**config.mk**
```make
export PLATFORM = asap7
export DESIGN_NAME = lock_ctrl
export DESIGN_NICKNAME = d
export VERILOG_FILES = /design/src/rtl/lock_ctrl.sv
export SDC_FILE = /design/constraint.sdc
export NUM_CORES = 1
export LEC_CHECK = 0
export ABC_AREA = 1
export BUFFER_PORTS_ARGS = -buffer_cell BUFx2_ASAP7_75t_R
export CAP_MARGIN = 20
export CORE_ASPECT_RATIO = 0.5
export CORE_MARGIN = 1
export CORE_UTILIZATION = 30
export CORNER = TC
export DETAILED_ROUTE_END_ITERATION = 10
export PLACE_DENSITY = 0.51
export SLEW_MARGIN = 20
export SYNTH_ARGS = -nofsm -noshare
export SYNTH_HDL_FRONTEND = slang
export SYNTH_SLANG_ARGS = --single-unit
```
**constraint.sdc**
```tcl
# times in ps, capacitances in fF
create_clock -name clk -period 820 [get_ports clk]
set_clock_uncertainty 5 [all_clocks]
set_input_delay 41 -clock clk [delete_from_list [all_inputs] [get_ports clk]]
set_output_delay 41 -clock clk [all_outputs]
set_load 5 [all_outputs]
```
**src/rtl/lock_ctrl.sv**
```systemverilog
// lock_ctrl: 4-digit keypad password lock with entry timeout and failure lockout.
// Define LOCK_CODE_CHANGE_EN to allow rewriting the code from OPEN via '#'.
module lock_ctrl #(
   parameter logic [15:0] DEFAULT_CODE = 16'h1234,
   parameter int          OPEN_CYCLES  = 250_000_000,
   parameter int          FAIL_CYCLES  = 50_000_000,
   parameter int          LOCK_CYCLES  = 500_000_000,
   parameter int          IDLE_CYCLES  = 500_000_000,
   parameter int          MAX_FAIL     = 3
) (
   input  logic       clk,
   input  logic       rst_n,
   input  logic       key_flag,
   input  logic [3:0] key_value,
   output logic       unlock,
   output logic       fail,
   output logic       alarm,
   output logic [2:0] digit_cnt,
   output logic [1:0] err_cnt,
   output logic       code_upd
);
   localparam logic [28:0] OPEN_LAST = 29'(OPEN_CYCLES - 1);
   localparam logic [28:0] FAIL_LAST = 29'(FAIL_CYCLES - 1);
   localparam logic [28:0] LOCK_LAST = 29'(LOCK_CYCLES - 1);
   localparam logic [28:0] IDLE_LAST = 29'(IDLE_CYCLES - 1);

   typedef enum logic [2:0] {
      S_IDLE, S_ENTRY, S_CHECK, S_OPEN, S_FAIL, S_LOCKOUT, S_NEWCODE
   } state_t;

   state_t      state, next_state;
   logic        flag_d;
   logic        is_digit, is_clear, is_enter;
   logic        key_ok, expired;
   logic [28:0] timer;
   logic [15:0] buffer, buffer_next, code;
   logic [2:0]  cnt_next;
   logic [1:0]  err_next, err_inc;
`ifdef LOCK_CODE_CHANGE_EN
   logic        code_wr;
`endif

   // key_value is only meaningful on the cycle after the scanner strobe
   assign is_digit = flag_d && (key_value < 4'd10);
   assign is_clear = flag_d && (key_value == 4'd10);
   assign is_enter = flag_d && (key_value == 4'd11);
   assign err_inc  = err_cnt + 2'd1;

   always_comb begin
      case (state)
         S_ENTRY, S_NEWCODE: expired = (timer == IDLE_LAST);
         S_OPEN:             expired = (timer == OPEN_LAST);
         S_FAIL:             expired = (timer == FAIL_LAST);
         S_LOCKOUT:          expired = (timer == LOCK_LAST);
         default:            expired = 1'b0;
      endcase
   end

   always_ff @(posedge clk or negedge rst_n) begin
      if (!rst_n) state <= S_IDLE;
      else        state <= next_state;
   end

   always_comb begin
      next_state  = state;
      buffer_next = buffer;
      cnt_next    = digit_cnt;
      err_next    = err_cnt;
      key_ok      = 1'b0;
`ifdef LOCK_CODE_CHANGE_EN
      code_wr     = 1'b0;
`endif
      case (state)
         S_IDLE: begin
            if (is_digit) begin
               buffer_next = {12'h000, key_value};
               cnt_next    = 3'd1;
               key_ok      = 1'b1;
               next_state  = S_ENTRY;
            end
         end
         S_ENTRY, S_NEWCODE: begin
            // timeout takes priority over a key arriving in the same cycle
            if (expired) begin
               buffer_next = '0;
               cnt_next    = '0;
               next_state  = S_IDLE;
            end else if (is_digit) begin
               key_ok = 1'b1;
               if (digit_cnt < 3'd4) begin
                  buffer_next = {buffer[11:0], key_value};
                  cnt_next    = digit_cnt + 3'd1;
               end
            end else if (is_clear) begin
               buffer_next = '0;
               cnt_next    = '0;
               next_state  = S_IDLE;
            end else if (is_enter) begin
               if (state == S_ENTRY) begin
                  next_state = S_CHECK;
               end else begin
`ifdef LOCK_CODE_CHANGE_EN
                  code_wr = (digit_cnt == 3'd4);
`endif
                  buffer_next = '0;
                  cnt_next    = '0;
                  next_state  = S_IDLE;
               end
            end
         end
         S_CHECK: begin
            buffer_next = '0;
            cnt_next    = '0;
            if ((digit_cnt == 3'd4) && (buffer == code)) begin
               err_next   = '0;
               next_state = S_OPEN;
            end else begin
               err_next   = err_inc;
               next_state = (err_inc == 2'(MAX_FAIL)) ? S_LOCKOUT : S_FAIL;
            end
         end
         S_OPEN: begin
            if (expired || is_clear) next_state = S_IDLE;
`ifdef LOCK_CODE_CHANGE_EN
            else if (is_enter)       next_state = S_NEWCODE;
`endif
         end
         S_FAIL: begin
            if (expired) next_state = S_IDLE;
         end
         S_LOCKOUT: begin
            if (expired) begin
               err_next   = '0;
               next_state = S_IDLE;
            end
         end
         default: next_state = S_IDLE;
      endcase
   end

   // datapath and outputs registered from the next state
   always_ff @(posedge clk or negedge rst_n) begin
      if (!rst_n) begin
         flag_d    <= 1'b0;
         timer     <= '0;
         buffer    <= '0;
         digit_cnt <= '0;
         err_cnt   <= '0;
         unlock    <= 1'b0;
         fail      <= 1'b0;
         alarm     <= 1'b0;
      end else begin
         flag_d    <= key_flag;
         timer     <= ((next_state != state) || key_ok || (next_state == S_IDLE))
                      ? '0 : timer + 29'd1;
         buffer    <= buffer_next;
         digit_cnt <= cnt_next;
         err_cnt   <= err_next;
         unlock    <= (next_state == S_OPEN);
         fail      <= (next_state == S_FAIL);
         alarm     <= (next_state == S_LOCKOUT);
      end
   end

`ifdef LOCK_CODE_CHANGE_EN
   always_ff @(posedge clk or negedge rst_n) begin
      if (!rst_n) begin
         code     <= DEFAULT_CODE;
         code_upd <= 1'b0;
      end else begin
         code_upd <= code_wr;
         if (code_wr) code <= buffer;
      end
   end
`else
   assign code     = DEFAULT_CODE;
   assign code_upd = 1'b0;
`endif

endmodule

```
### After elaboration in Yosys (flattened, before gate mapping)

Index checks and enable logic that the tools add are counted.

| word-level totals | value |
|---|---|
| flip-flop bits (word level) | 57 |
| latch bits | 0 |
| RAM bits | 0 |
| memory bits (read-only) | 0 |
| input port bits | 7 |
| output and inout bits | 9 |
| memories kept | 0 |

| cells by class | value |
|---|---|
| add/sub/neg operators | 3 |
| multiply operators | 0 |
| div/mod/pow operators | 0 |
| order comparisons | 2 |
| equal/unequal tests | 23 |
| shift operators | 0 |
| muxes and demuxes | 35 |
| bitwise gates (word level) | 0 |
| reduce and logical (&&, ||, !) cells | 16 |

Operator list:

| kind | number |
|---|---|
| two-way mux 16 bit | 7 |
| one-hot mux 16 bit (3 select lines) | 1 |
| two-way mux 3 bit | 15 |
| adder 29 x 1 -> 29 bit (second input constant) | 1 |
| == test 29 x 26 -> 1 bit (second input constant) | 1 |
| == test 29 x 28 -> 1 bit (second input constant) | 1 |
| == test 29 bit (second input constant) | 1 |
| two-way mux 29 bit | 1 |
| == test 3 bit (second input constant) | 6 |
| == test 16 x 13 -> 1 bit (second input constant) | 1 |
| one-hot mux 3 bit (5 select lines) | 1 |
| inequality test 5 bit (second input constant) | 2 |
| == test 3 x 2 -> 1 bit (second input constant) | 3 |
| one-hot mux 3 bit (3 select lines) | 1 |
| == test 4 bit (second input constant) | 2 |
| logical NOT 3 bit | 2 |
| two-way mux 2 bit | 3 |
| AND reduction 5 bit | 1 |
| logical AND 1 bit | 4 |
| < comparator 4 bit (second input constant) | 1 |
| inequality test 2 bit (second input constant) | 2 |
| inequality test 4 bit (second input constant) | 1 |
| one-hot mux 2 bit (2 select lines) | 1 |
| OR reduction 2 bit | 2 |
| 14 further kinds | 18 |

### Longest topological paths before layout

Gate-level depths: netlist (run 1).

| logic depth | value |
|---|---|
| depth after elaboration | 11 |
| depth in mapped cells | 15 |

### Worst setup path before layout (run 1)

Ideal clock, no wire load.

| timing path | value |
|---|---|
| kind | reg-to-reg |
| start point | register state[0] |
| end point | register digit_cnt[0] |
| library setup time | 23.5 ps |
| arrival | 381.3 ps |
| required time | 791.5 ps |
| path slack | 410.1 ps |
| cell stages (with the launch flop) | 13 |
| path through | DFFASRHQNx1 -> INVx1 -> NAND2x1 -> OAI21x1 -> NAND2x1 -> NOR3x1 -> NAND2x1 -> OAI21x1 -> NOR2x1 -> NOR2x1 -> BUFx4f -> AO21x1 -> NAND2x1 |

| on the way | value |
|---|---|
| word-level cells in the longest chain between the ends | 5 |

RTL lines:

| element | line | RTL |
|---|---|---|
| from (decl) | 31 | `state_t state, next_state;` |
| from (signal assigned) | 61 | `else state <= next_state;` |
| == test 3 x 1 -> 1 bit, or another cell as far along | 50, 73, 99 |  |
| OR reduction 3 bit (no source line) | n/a |  |
| one-hot mux 1 bit (3 select lines) | 50 | `case (state)` |
| inequality test 5 bit (no source line), or another cell as far along | n/a |  |
| AND reduction 5 bit (no source line) / one-hot mux 3 bit (3 select lines) (equally long branches) | n/a |  |
| to (signal assigned) | 157 | `digit_cnt <= cnt_next;` |
| to (decl) | 18 | `output logic [2:0] digit_cnt,` |

Several ways; a longest one is shown, not always the timed one.
A chain may end at the register's enable or synchronous reset.

### Worst setup path after layout (run 1)

| timing path | value |
|---|---|
| start point | register state[2] |
| end point | register timer[17] |

| on the way | value |
|---|---|
| word-level cells in the longest chain between the ends | 11 |

RTL lines:

| element | line | RTL |
|---|---|---|
| == test 3 x 1 -> 1 bit | 50, 73, 99 |  |
| two-way mux 2 bit | 99 | `if (state == S_ENTRY) begin` |
| two-way mux 3 bit | 98 | `end else if (is_enter) begin` |
| two-way mux 3 bit | 94 | `end else if (is_clear) begin` |
| two-way mux 3 bit | 88 | `end else if (is_digit) begin` |
| two-way mux 3 bit | 84 | `if (expired) begin` |
| one-hot mux 3 bit (5 select lines) | 73 | `case (state)` |
| inequality test 3 bit | 154 | `timer <= ((next_state != state) \|\| key_ok \|\| (next_state == S_IDLE))` |
| logical OR 1 bit | 154 |  |
| logical OR 1 bit * | 154 |  |
| two-way mux 29 bit * | 155 | `? '0 : timer + 29'd1;` |
| to (signal assigned) | 154 |  |
| to (decl) | 35 | `logic [28:0] timer;` |

Mark *: on every way between the ends. The rest lies on a longest branch, timed or not.

==> reports/results.txt, run 1 <==
Run status: completed
CTS H-tree depth: 3
CTS Buf Count: 9
Starting DRT DRC Count: 84
Yosys reg bits: 57
Type of the most critical hold path: primary input to flop
Area leader, netlist: DFFASRHQNx1
Crit Path Class: flop to flop
Max Fclk: 1770 MHz
Share of the synthesized area in the top cell type: 31.9%
Clock latency on the worst-skew pair: 63 ps
Worst Path Max Fanout: 29
CORE AREA: 223 um^2
Drt total wl: 1.19 mm
Post-route ant nets: 0
Worst path required time: 869 ps
Period utilisation layout: 69.0%
Global-route wire length before repair: 1.98 mm
Finish-stage setup viols: 0
Ranking of synthesized cells by area: DFFASRHQNx1, NAND3x1, NAND2x1
Die X: 23.2 um
Wire per inst: 1.86 um
Layout fillers: 1088
Largest net degree at the start of global routing: 58
Clock root buffer: BUFx4
Hold Vio Cnt, Final: 0
Initial Util: 30.4%
CTS tree: done
DIE AREA: 293 um^2
Worst Path Arrival: 614 ps
Final non-filler cell area: 73.6 um^2
Overall Global Routing Usage: 5.27%
Post-synthesis cell type count: 36
Max rail drop VDD: 0.00223 V
Site row count: 39
Postcts setup bufs: 0
Syn-to-layout area delta: 8.75%
Synth Instances: 490
Mapped Area: 67.7 um^2
DR vias: 4163
CTS clock-pin slew for the worst setup and hold paths: 21 ps
GP Congestion: 0.546
Mean area per synthesized cell: 0.138 um^2
Vias/cell: 6.47
Measured slew at the worst slew-check pin: 210 ps
Leakage power: 49.2 nW
Routed wl M3: 587 um
Die height: 12.6 um
Pins Over Slew Limit: 0
Post-Layout Cell Count: 643
Post-Place Cells: 624
Final critical-path required period: 566 ps
# IOs: 16
Pwr dens: 4710 nW/um^2
Clock Path Buffers: 2
DRC viols: 0
CP endpoint kind: flop
Worst hold margin: 6.15 ps
Ratio of cells with drive above 1 in the final layout: 19.6%
Sink Count: 57
Total of max-cap violations: 0
Overflow after GRT: 0
DRT M2 WL: 532 um
Inserted Diodes: 0
Vias in the first global route: 3952
Hpwl dp: 874 um
Setup TNS: 0 ps
Startpoint types: flop
Sequential element share of the synthesized area: 31.9%
Layout Nets: 567
# port buffers: 14
Detailed Routing Iterations Pass 1: 3
Yosys warns: 1
Post-Place Cell Area: 71.7 um^2
RSZ-0062 raised after global routing: false
M4 routed WL: 47 um
Worst slew margin: 34.3%
final timing paths:
kind / from / end / slack, ps / cells past startpoint
hold reg to reg: err_cnt[1] / err_cnt[1] / 57 / 1
hold / removal: key_flag / flag_d / 6 / 3
setup reg to reg: state[2] / timer[17] / 254 / 12
setup / recovery: state[2] / timer[17] / 254 / 12
min in group asynchronous: rst_n / timer[3] / 13 / 2
max in group asynchronous: rst_n / digit_cnt[0] / 748 / 2
metrics by stage:
stage,utilization (%),power [mW],worst slack [ps]
2_1_floorplan,-,0.283,410
3_3_place_gp,32.2,0.285,269
3_5_place_dp,32.2,0.286,266
4_1_cts,33.0,0.351,264
5_1_grt,33.0,0.364,236
6_report,33.0,0.347,254
per-layer routing:
layer | global-route usage, % | part of all wire (%) | vias to the layer above
M1 | - | - | 1652
M2 | 12.7 | 45 | 2389
M3 | 10.3 | 49 | 97
M4 | 1.38 | 3.9 | 25
M5 | 1.42 | 2.1 | 0
M6 | 0 | 0 | 0
M7 | 0 | 0 | -
power by group:
group / switching [mW] / internal [mW] / total, mW
clock network: 0.0326 / 0.0319 / 0.0645
logic: 0.147 / 0.0507 / 0.198
registers: 0.0149 / 0.0694 / 0.0843
total: 0.194 / 0.152 / 0.347
state kept, by name, summed over array words and instances, names as in the netlist:
name and cells:
buffer 16, fail 1, unlock 1, alarm 1, flag_d 1, state 3, timer 29, err_cnt 2
digit_cnt 3
placed cells by master, fill, tap and decap left out, types with 5 or more instances in the layout:
cell type    instances
AOI21x1             10
NAND2x1             63
INVx1               59
DFFASRHQNx1         57
OR3x1                5
BUFx4                9
OAI21x1             20
TIEHIx1             57
XOR2x2              21
OA21x2               6
BUFx2               18
NOR3x2              10
AO21x1              27
AND4x1               6
NOR3x1              26
NOR2x1              59
AND3x1              19
NAND3x1             37
AND2x2              19
cell type report:
type	count	area [um^2]	area share, %
Clock buffer	12	1.37	1.86
Clock inverter	4	0.306	0.416
Inverter	63	2.86	3.88
Multi-Input combinational cell	349	40.9	55.6
Sequential cell	57	21.6	29.4
Tap cell	78	2.27	3.09
Tie cell	58	2.54	3.45
Timing Repair Buffer	22	1.74	2.36
synth_stat cells (all sizes together):
cell / n
OR3: 5
AND5: 1
BUF: 19
AND3: 19
TIELO: 1
TIEHI: 1
NAND2: 67
XNOR2: 4
AND4: 6
OR4: 4
XOR2: 21
AND2: 19
OAI21: 20
OR2: 2
NAND3: 38
OAI22: 1
AO21: 27
AOI21: 10
DFFASRHQN: 57
NOR3: 36
INV: 63
OA211: 1
OA21: 6
NOR2: 60
AOI211: 2
critical path: stages (launching register included):
cell and delay, ps:
DFFASRHQNx1 104, INVx5 28, NAND3x2 39, NAND2x2 35
AOI21x1 26, NOR2x1 18, NAND2x1 15, OAI21x1 61
NAND2x1 34, NOR2x1 21, NAND3x1 15, BUFx3 87
NOR3x1 33
cell families after synthesis:
kind of cell | after synthesis | share of synthesized area, %
compound gates | 67 | 10.5
other cells | 2 | 0.129
simple gates | 257 | 44.0
flops | 57 | 31.9
buf+inv | 82 | 7.50
xor+xnor | 25 | 5.93
repair_timing:
action                     4_1_cts  5_1_grt
hold buffers                     3        0
setup endpoints to repair        0        0
hold endpoints to repair         2        0
resized for setup                0        0
Note: power is estimated with default switching activity, not from simulation.
==> run 2, diff against run 1 <==
Settings changed: PLACE_DENSITY 0.51 to 0.52.
Clock period 820 ps to 480 ps, I/O delays scaled along.
==> reports/results.txt, run 2 (synthesized netlist as in run 1, its figures left out) <==
Sequential Power Share: 22.9% (was 24.3%)
Clock Path Buffers: 2 (unchanged)
Worst slew margin: 42.4% (was 34.3%)
Setup TNS: 0 ps (unchanged)
Global-route wire length before repair: 1.99 mm (was 1.98 mm)
Detailed Routing Iterations Pass 1: 4 (was 3)
CP endpoint kind: flop (unchanged)
# IOs: 16 (unchanged)
Die height: 12.6 um (unchanged)
Area of the multi-input gates: 40.9 um^2 (unchanged)
CTS tree: done (unchanged)
Sw frac: 53.1% (was 56.1%)
Reg-to-reg setup timing slack: 32 ps (was 254 ps)
CTS clock-pin slew for the worst setup and hold paths: 20 ps (was 21 ps)
Pwr dens: 8280 nW/um^2 (was 4710 nW/um^2)
Die X: 23.2 um (unchanged)
Pint: 291 uW (was 152 uW)
Site row count: 39 (unchanged)
Period utilisation layout: 93.3% (was 69.0%)
Clock root buffer: BUFx4 (unchanged)
Buf+Inv Stages, Crit Path: 2 (unchanged)
Overall Global Routing Usage: 5.31% (was 5.27%)
Crit Path Class: flop to flop (unchanged)
FF-to-FF End: timer[15] (was timer[17])
CP Launch Point: state[0] (was state[2])
Starting DRT DRC Count: 79 (was 84)
GP Congestion: 0.561 (was 0.546)
Inserted Diodes: 0 (unchanged)
Most common cell after layout, fill and taps aside: NAND2x1 (unchanged)
Worst path required time: 529 ps (was 869 ps)
Crit-path leading delay family: simple AND/OR/NAND/NOR gates (unchanged)
Syn-to-layout area delta: 10.9% (was 8.75%)
Leakage power: 51.4 nW (was 49.2 nW)
Drt total wl: 1.22 mm (was 1.19 mm)
Ratio of cells with drive above 1 in the final layout: 21.3% (was 19.6%)
Hold Vio Cnt, Final: 0 (unchanged)
CP max stage cell: DFFASRHQNx1 (unchanged)
CTS Buf Count: 9 (unchanged)
Sink Count: 57 (unchanged)
Switch Pwr: 330 uW (was 194 uW)
Type of the most critical hold path: primary input to asynchronous set/reset pin (was primary input to flop)
Combinational Power Share: 56.2% (was 57.1%)
Run status: completed (unchanged)
Postcts setup bufs: 0 (unchanged)
Vias in the first global route: 3960 (was 3952)
Worst Path Max Fanout: 29 (unchanged)
DIE AREA: 293 um^2 (unchanged)
Worst Path Arrival: 497 ps (was 614 ps)
Max Fclk: 2230 MHz (was 1770 MHz)
RSZ-0062 raised after global routing: false (unchanged)
Clock power frac: 20.9% (was 18.6%)
Leading registers by flop count: timer: 29 flops, buffer: 16 flops (unchanged)
Sequential Area: 21.6 um^2 (unchanged)
Layout fillers: 1068 (was 1088)
Final critical-path required period: 448 ps (was 566 ps)
Max rail drop VDD: 0.00389 V (was 0.00223 V)
DR vias: 4217 (was 4163)
Measured slew at the worst slew-check pin: 184 ps (was 210 ps)
Largest register FFs: 29 (unchanged)
Initial Util: 30.4% (unchanged)
# port buffers: 14 (unchanged)
Finish-stage setup viols: 0 (unchanged)
Wire per inst: 1.86 um (about the same)
Layout Nets: 579 (was 567)
CTS H-tree depth: 3 (unchanged)
Largest Register: timer (unchanged)
Vias/cell: 6.44 (was 6.47)
CP cell instances: INVx1 > NAND2x1 > OAI21x1 > NAND2x1 > NOR2x1 > NAND2x1 > OAI21x1 > NOR2x1 > NOR2x1 > NAND3x1 > BUFx6f > NOR3x1 (was INVx5 > NAND3x2 > NAND2x2 > AOI21x1 > NOR2x1 > NAND2x1 > OAI21x1 > NAND2x1 > NOR2x1 > NAND3x1 > BUFx3 > NOR3x1)
Pins Over Slew Limit: 0 (unchanged)
Final core utilization: 33.6% (was 33.0%)
Hpwl dp: 886 um (was 874 um)
Slowest stage delay, CP: 90 ps (was 104 ps)
DRC viols: 0 (unchanged)
CORE AREA: 223 um^2 (unchanged)
Total of max-cap violations: 0 (unchanged)
Worst reg2reg path startpoint: state[0] (was state[2])
Most frequent cells in the layout: NAND2x1, INVx1, NOR2x1 (unchanged)
Clock latency on the worst-skew pair: 63 ps (about the same)
Overflow after GRT: 0 (unchanged)
Register-to-Register Path Depth: 12 (unchanged)
Startpoint types: flop (unchanged)
Largest net degree at the start of global routing: 57 (was 58)
Post-route ant nets: 0 (unchanged)
run 2: cell types whose count changed in the layout (fill, tap and decap cells not counted):
| cell | previous run | this run |
|---|---|---|
| BUFx10 | 1 | 3 |
| INVx4 | 1 | 0 |
| BUFx3 | 4 | 8 |
| BUFx8 | 1 | 2 |
| INVx3 | 3 | 0 |
| BUFx2 | 18 | 25 |
| BUFx6f | 1 | 3 |
run 2: area by class of cell:
type | count | area share (%)
clock buffers | 16 | 2.70
inverters | 63 | 3.81
multi-input cells | 349 | 54.5
flip-flops and latches | 57 | 28.8
well taps | 78 | 3.03
tie cells | 58 | 3.38
repair buffers | 34 | 3.75
run 2: how the worst max path moves through the flow:
stage / slack [ps] / depth (start not counted) / end
final: 32 / 12 / timer[15]
after global routing: 13 / 12 / timer[7]
after CTS: 39 / 12 / timer[0]
after detailed placement: 42 / 12 / timer[0]
after global placement: 41 / 12 / timer[0]
after floorplan: 70 / 12 / digit_cnt[0]
run 2: worst reg2reg max path, stage by stage, from the launching register on:
cell         delay [ps]
DFFASRHQNx1          90
INVx1                47
NAND2x1              34
OAI21x1              15
NAND2x1              26
NOR2x1               20
NAND2x1              26
OAI21x1              30
NOR2x1               19
NOR2x1               15
NAND3x1              16
BUFx6f               48
NOR3x1               49
run 2: per-stage QoR:
step / cells / hold WS (ps) / power (mW) / cell area [um^2] / worst slack (ps)
finish: 655 / 5.77 / 0.621 / 75.0 / 32.0
global route: 655 / 1.98 / 0.650 / 75.0 / 12.5
floorplan: 546 / -2.16 / 0.483 / 70.1 / 70.1
detailed placement: 630 / 11.1 / 0.497 / 72.3 / 41.7
global placement: 630 / 11.2 / 0.496 / 72.3 / 41.3
CTS: 654 / 0.0599 / 0.629 / 74.9 / 39.3
run 2: repair_timing:
action	4_1_cts	5_1_grt
hold buffers	8	1
endpoints found under the hold margin	3	1
gates resized for setup	0	0
setup endpoints to repair	0	0
run 2: power groups by stage:
stage / Sequential (mW) / Clock [mW] / Combinational (mW)
after floorplan: 0.139 / 0 / 0.344
after global placement: 0.145 / 0 / 0.350
after detailed placement: 0.145 / 0 / 0.351
after CTS: 0.142 / 0.134 / 0.353
after global routing: 0.144 / 0.139 / 0.367
final: 0.142 / 0.130 / 0.349
run 2: layer usage:
layer	GRT usage, %	up-vias	wire, um
M5	1.06	0	18
M1	-	1677	-
M4	1.73	21	63
M3	11.1	107	636
M2	11.8	2412	500
M7	0	-	0
M6	0	0	0
==> run 3, diff against run 2 <==
Settings changed: CORE_ASPECT_RATIO 0.5 to unset, PLACE_DENSITY 0.52 to 0.51.
Clock period 480 ps to 445 ps, I/O delays scaled along.
==> reports/results.txt, run 3 (synthesized netlist as in run 1, its figures left out) <==
Run status: completed (unchanged)
WHS Path Cells: 4
Clock Path Buffers: 2 (unchanged)
DRC viols: 0 (unchanged)
Die X: 17.0 um (was 23.2 um)
CP endpoint kind: flop (unchanged)
Finish-stage setup viols: 0 (unchanged)
Leakage power: 53.7 nW (was 51.4 nW)
Setup TNS: 0 ps (unchanged)
Worst Path Max Fanout: 26 (was 29)
Most frequent cells in the layout: NAND2x1, INVx1, NOR2x1 (unchanged)
Pins Over Slew Limit: 0 (unchanged)
DIE AREA: 290 um^2 (was 293 um^2)
Startpoint types: flop (unchanged)
Area of the multi-input gates: 41.1 um^2 (was 40.9 um^2)
Crit Path Class: flop to flop (unchanged)
Type of the most critical hold path: primary input to flop (was primary input to asynchronous set/reset pin)
CTS Buf Count: 9 (unchanged)
Measured slew at the worst slew-check pin: 130 ps (was 184 ps)
Vias in the first global route: 4103 (was 3960)
GP Congestion: 0.551 (was 0.561)
Initial Util: 30.5% (was 30.4%)
Syn-to-layout area delta: 14.2% (was 10.9%)
RSZ-0062 raised after global routing: false (unchanged)
DR vias: 4263 (was 4217)
Reg-to-reg setup timing slack: 16 ps (was 32 ps)
Die height: 17.0 um (was 12.6 um)
Wire per inst: 1.80 um (was 1.86 um)
Starting DRT DRC Count: 78 (was 79)
Hold Startpoint: key_value[3]
DRT M2 WL: 553 um (was 500 um)
Worst path required time: 483 ps (was 529 ps)
Hpwl dp: 938 um (was 886 um)
Ratio of cells with drive above 1 in the final layout: 23.4% (was 21.3%)
Final non-filler cell area: 77.3 um^2 (was 75.0 um^2)
Overflow after GRT: 0 (unchanged)
Period utilisation layout: 96.4% (was 93.3%)
Detailed Routing Iterations Pass 1: 3 (was 4)
Max Fclk: 2330 MHz (was 2230 MHz)
Worst reg2reg path startpoint: state[0] (unchanged)
Largest register FFs: 29 (unchanged)
Max rail drop VDD: 0.00355 V (was 0.00389 V)
M4 routed WL: 52 um (was 63 um)
Site row count: 55 (was 39)
CTS tree: done (unchanged)
Clock root buffer: BUFx4 (unchanged)
Drt total wl: 1.26 mm (was 1.22 mm)
Total of max-cap violations: 0 (unchanged)
Pwr dens: 8830 nW/um^2 (was 8280 nW/um^2)
Register-to-Register Path Depth: 12 (unchanged)
Global-route wire length before repair: 2.05 mm (was 1.99 mm)
CTS clock-pin slew for the worst setup and hold paths: 24 ps (was 20 ps)
CTS H-tree depth: 3 (unchanged)
Layout Nets: 592 (was 579)
Worst Path Arrival: 467 ps (was 497 ps)
Layout fillers: 1055 (was 1068)
Total Power: 682 uW (was 621 uW)
Final critical-path required period: 429 ps (was 448 ps)
Largest Register: timer (unchanged)
CORE AREA: 222 um^2 (was 223 um^2)
Hold Path End: buffer[3]
FF-to-FF End: timer[9] (was timer[15])
Sink Count: 57 (unchanged)
Most common cell after layout, fill and taps aside: NAND2x1 (unchanged)
Largest net degree at the start of global routing: 37 (was 57)
Overall Global Routing Usage: 5.61% (was 5.31%)
# IOs: 16 (unchanged)
Vias/cell: 6.09 (was 6.44)
Inserted Diodes: 0 (unchanged)
Leading registers by flop count: timer: 29 flops, buffer: 16 flops (unchanged)
# port buffers: 14 (unchanged)
Worst slew margin: 59.3% (was 42.4%)
Post-Place Cell Area: 73.9 um^2 (was 72.3 um^2)
Sequential Area: 21.6 um^2 (unchanged)
Clock latency on the worst-skew pair: 65 ps (was 63 ps)
Post-route ant nets: 0 (unchanged)
Worst hold margin: 4.89 ps (was 5.77 ps)
Routed wl M3: 634 um (was 636 um)
Hold Vio Cnt, Final: 0 (unchanged)
==> run 3: worst max-delay path: stages, from the launching register on <==
cell         delay, ps
DFFASRHQNx1         71
BUFx3               33
NOR2x2              18
NAND2x2             21
NAND2x2             30
INVx2               16
AO21x1              28
NAND3x1             25
NOR2x1              23
OAI21x1             26
NOR3x1              23
BUFx10              35
NOR3x1              24
==> run 3: what timing repair did <==
action | CTS | global route
cloned | 0 | 1
hold endpoints to repair | 31 | 1
resized for setup | 0 | 11
pin swaps | 0 | 4
setup buffers | 2 | 4
hold buffers | 9 | 1
setup endpoints to repair | 26 | 42
==> run 3: worst max-delay path by stage <==
stage                     slack (ps)     start            to
final                             16  state[0]      timer[9]
after global routing             0.2  state[0]  digit_cnt[0]
after CTS                         14  state[0]     buffer[2]
after detailed placement          -4  state[2]     buffer[3]
after global placement            -4  state[1]     buffer[2]
after floorplan                   35  state[0]  digit_cnt[0]
==> run 3: routing by layer <==
metal | vias up | global-route usage, % | part of all wire (%)
M7 | - | 0 | 0
M6 | 0 | 0 | 0
M5 | 0 | 1.42 | 1.7
M4 | 18 | 1.55 | 4.1
M3 | 95 | 11.2 | 50
M2 | 2447 | 13.2 | 44
M1 | 1703 | - | -
==> run 3: cell type report <==
type / count / share of cell area [%]
timing repair buffer: 47 / 5.66
tie: 58 / 3.28
clock inverter: 6 / 0.661
inverter: 63 / 3.70
sequential: 57 / 28.0
tap: 110 / 4.15
clock buffer: 10 / 1.42
multi-input combinational: 349 / 53.2
==> run 3: power breakdown <==
group          total, mW  switching (mW)  internal (mW)
registers          0.149          0.0211          0.128
logic              0.419           0.287          0.132
clock network      0.115          0.0647         0.0500
==> run 3: per-stage QoR <==
step / std cells / setup slack, ps / util [%]
finish: 700 / 15.9 / 34.8
global route: 700 / 0.226 / 34.8
CTS: 694 / 13.7 / 34.4
detailed placement: 667 / -4.22 / 33.3
global placement: 667 / -4.42 / 33.3
floorplan: 546 / 35.1 / -
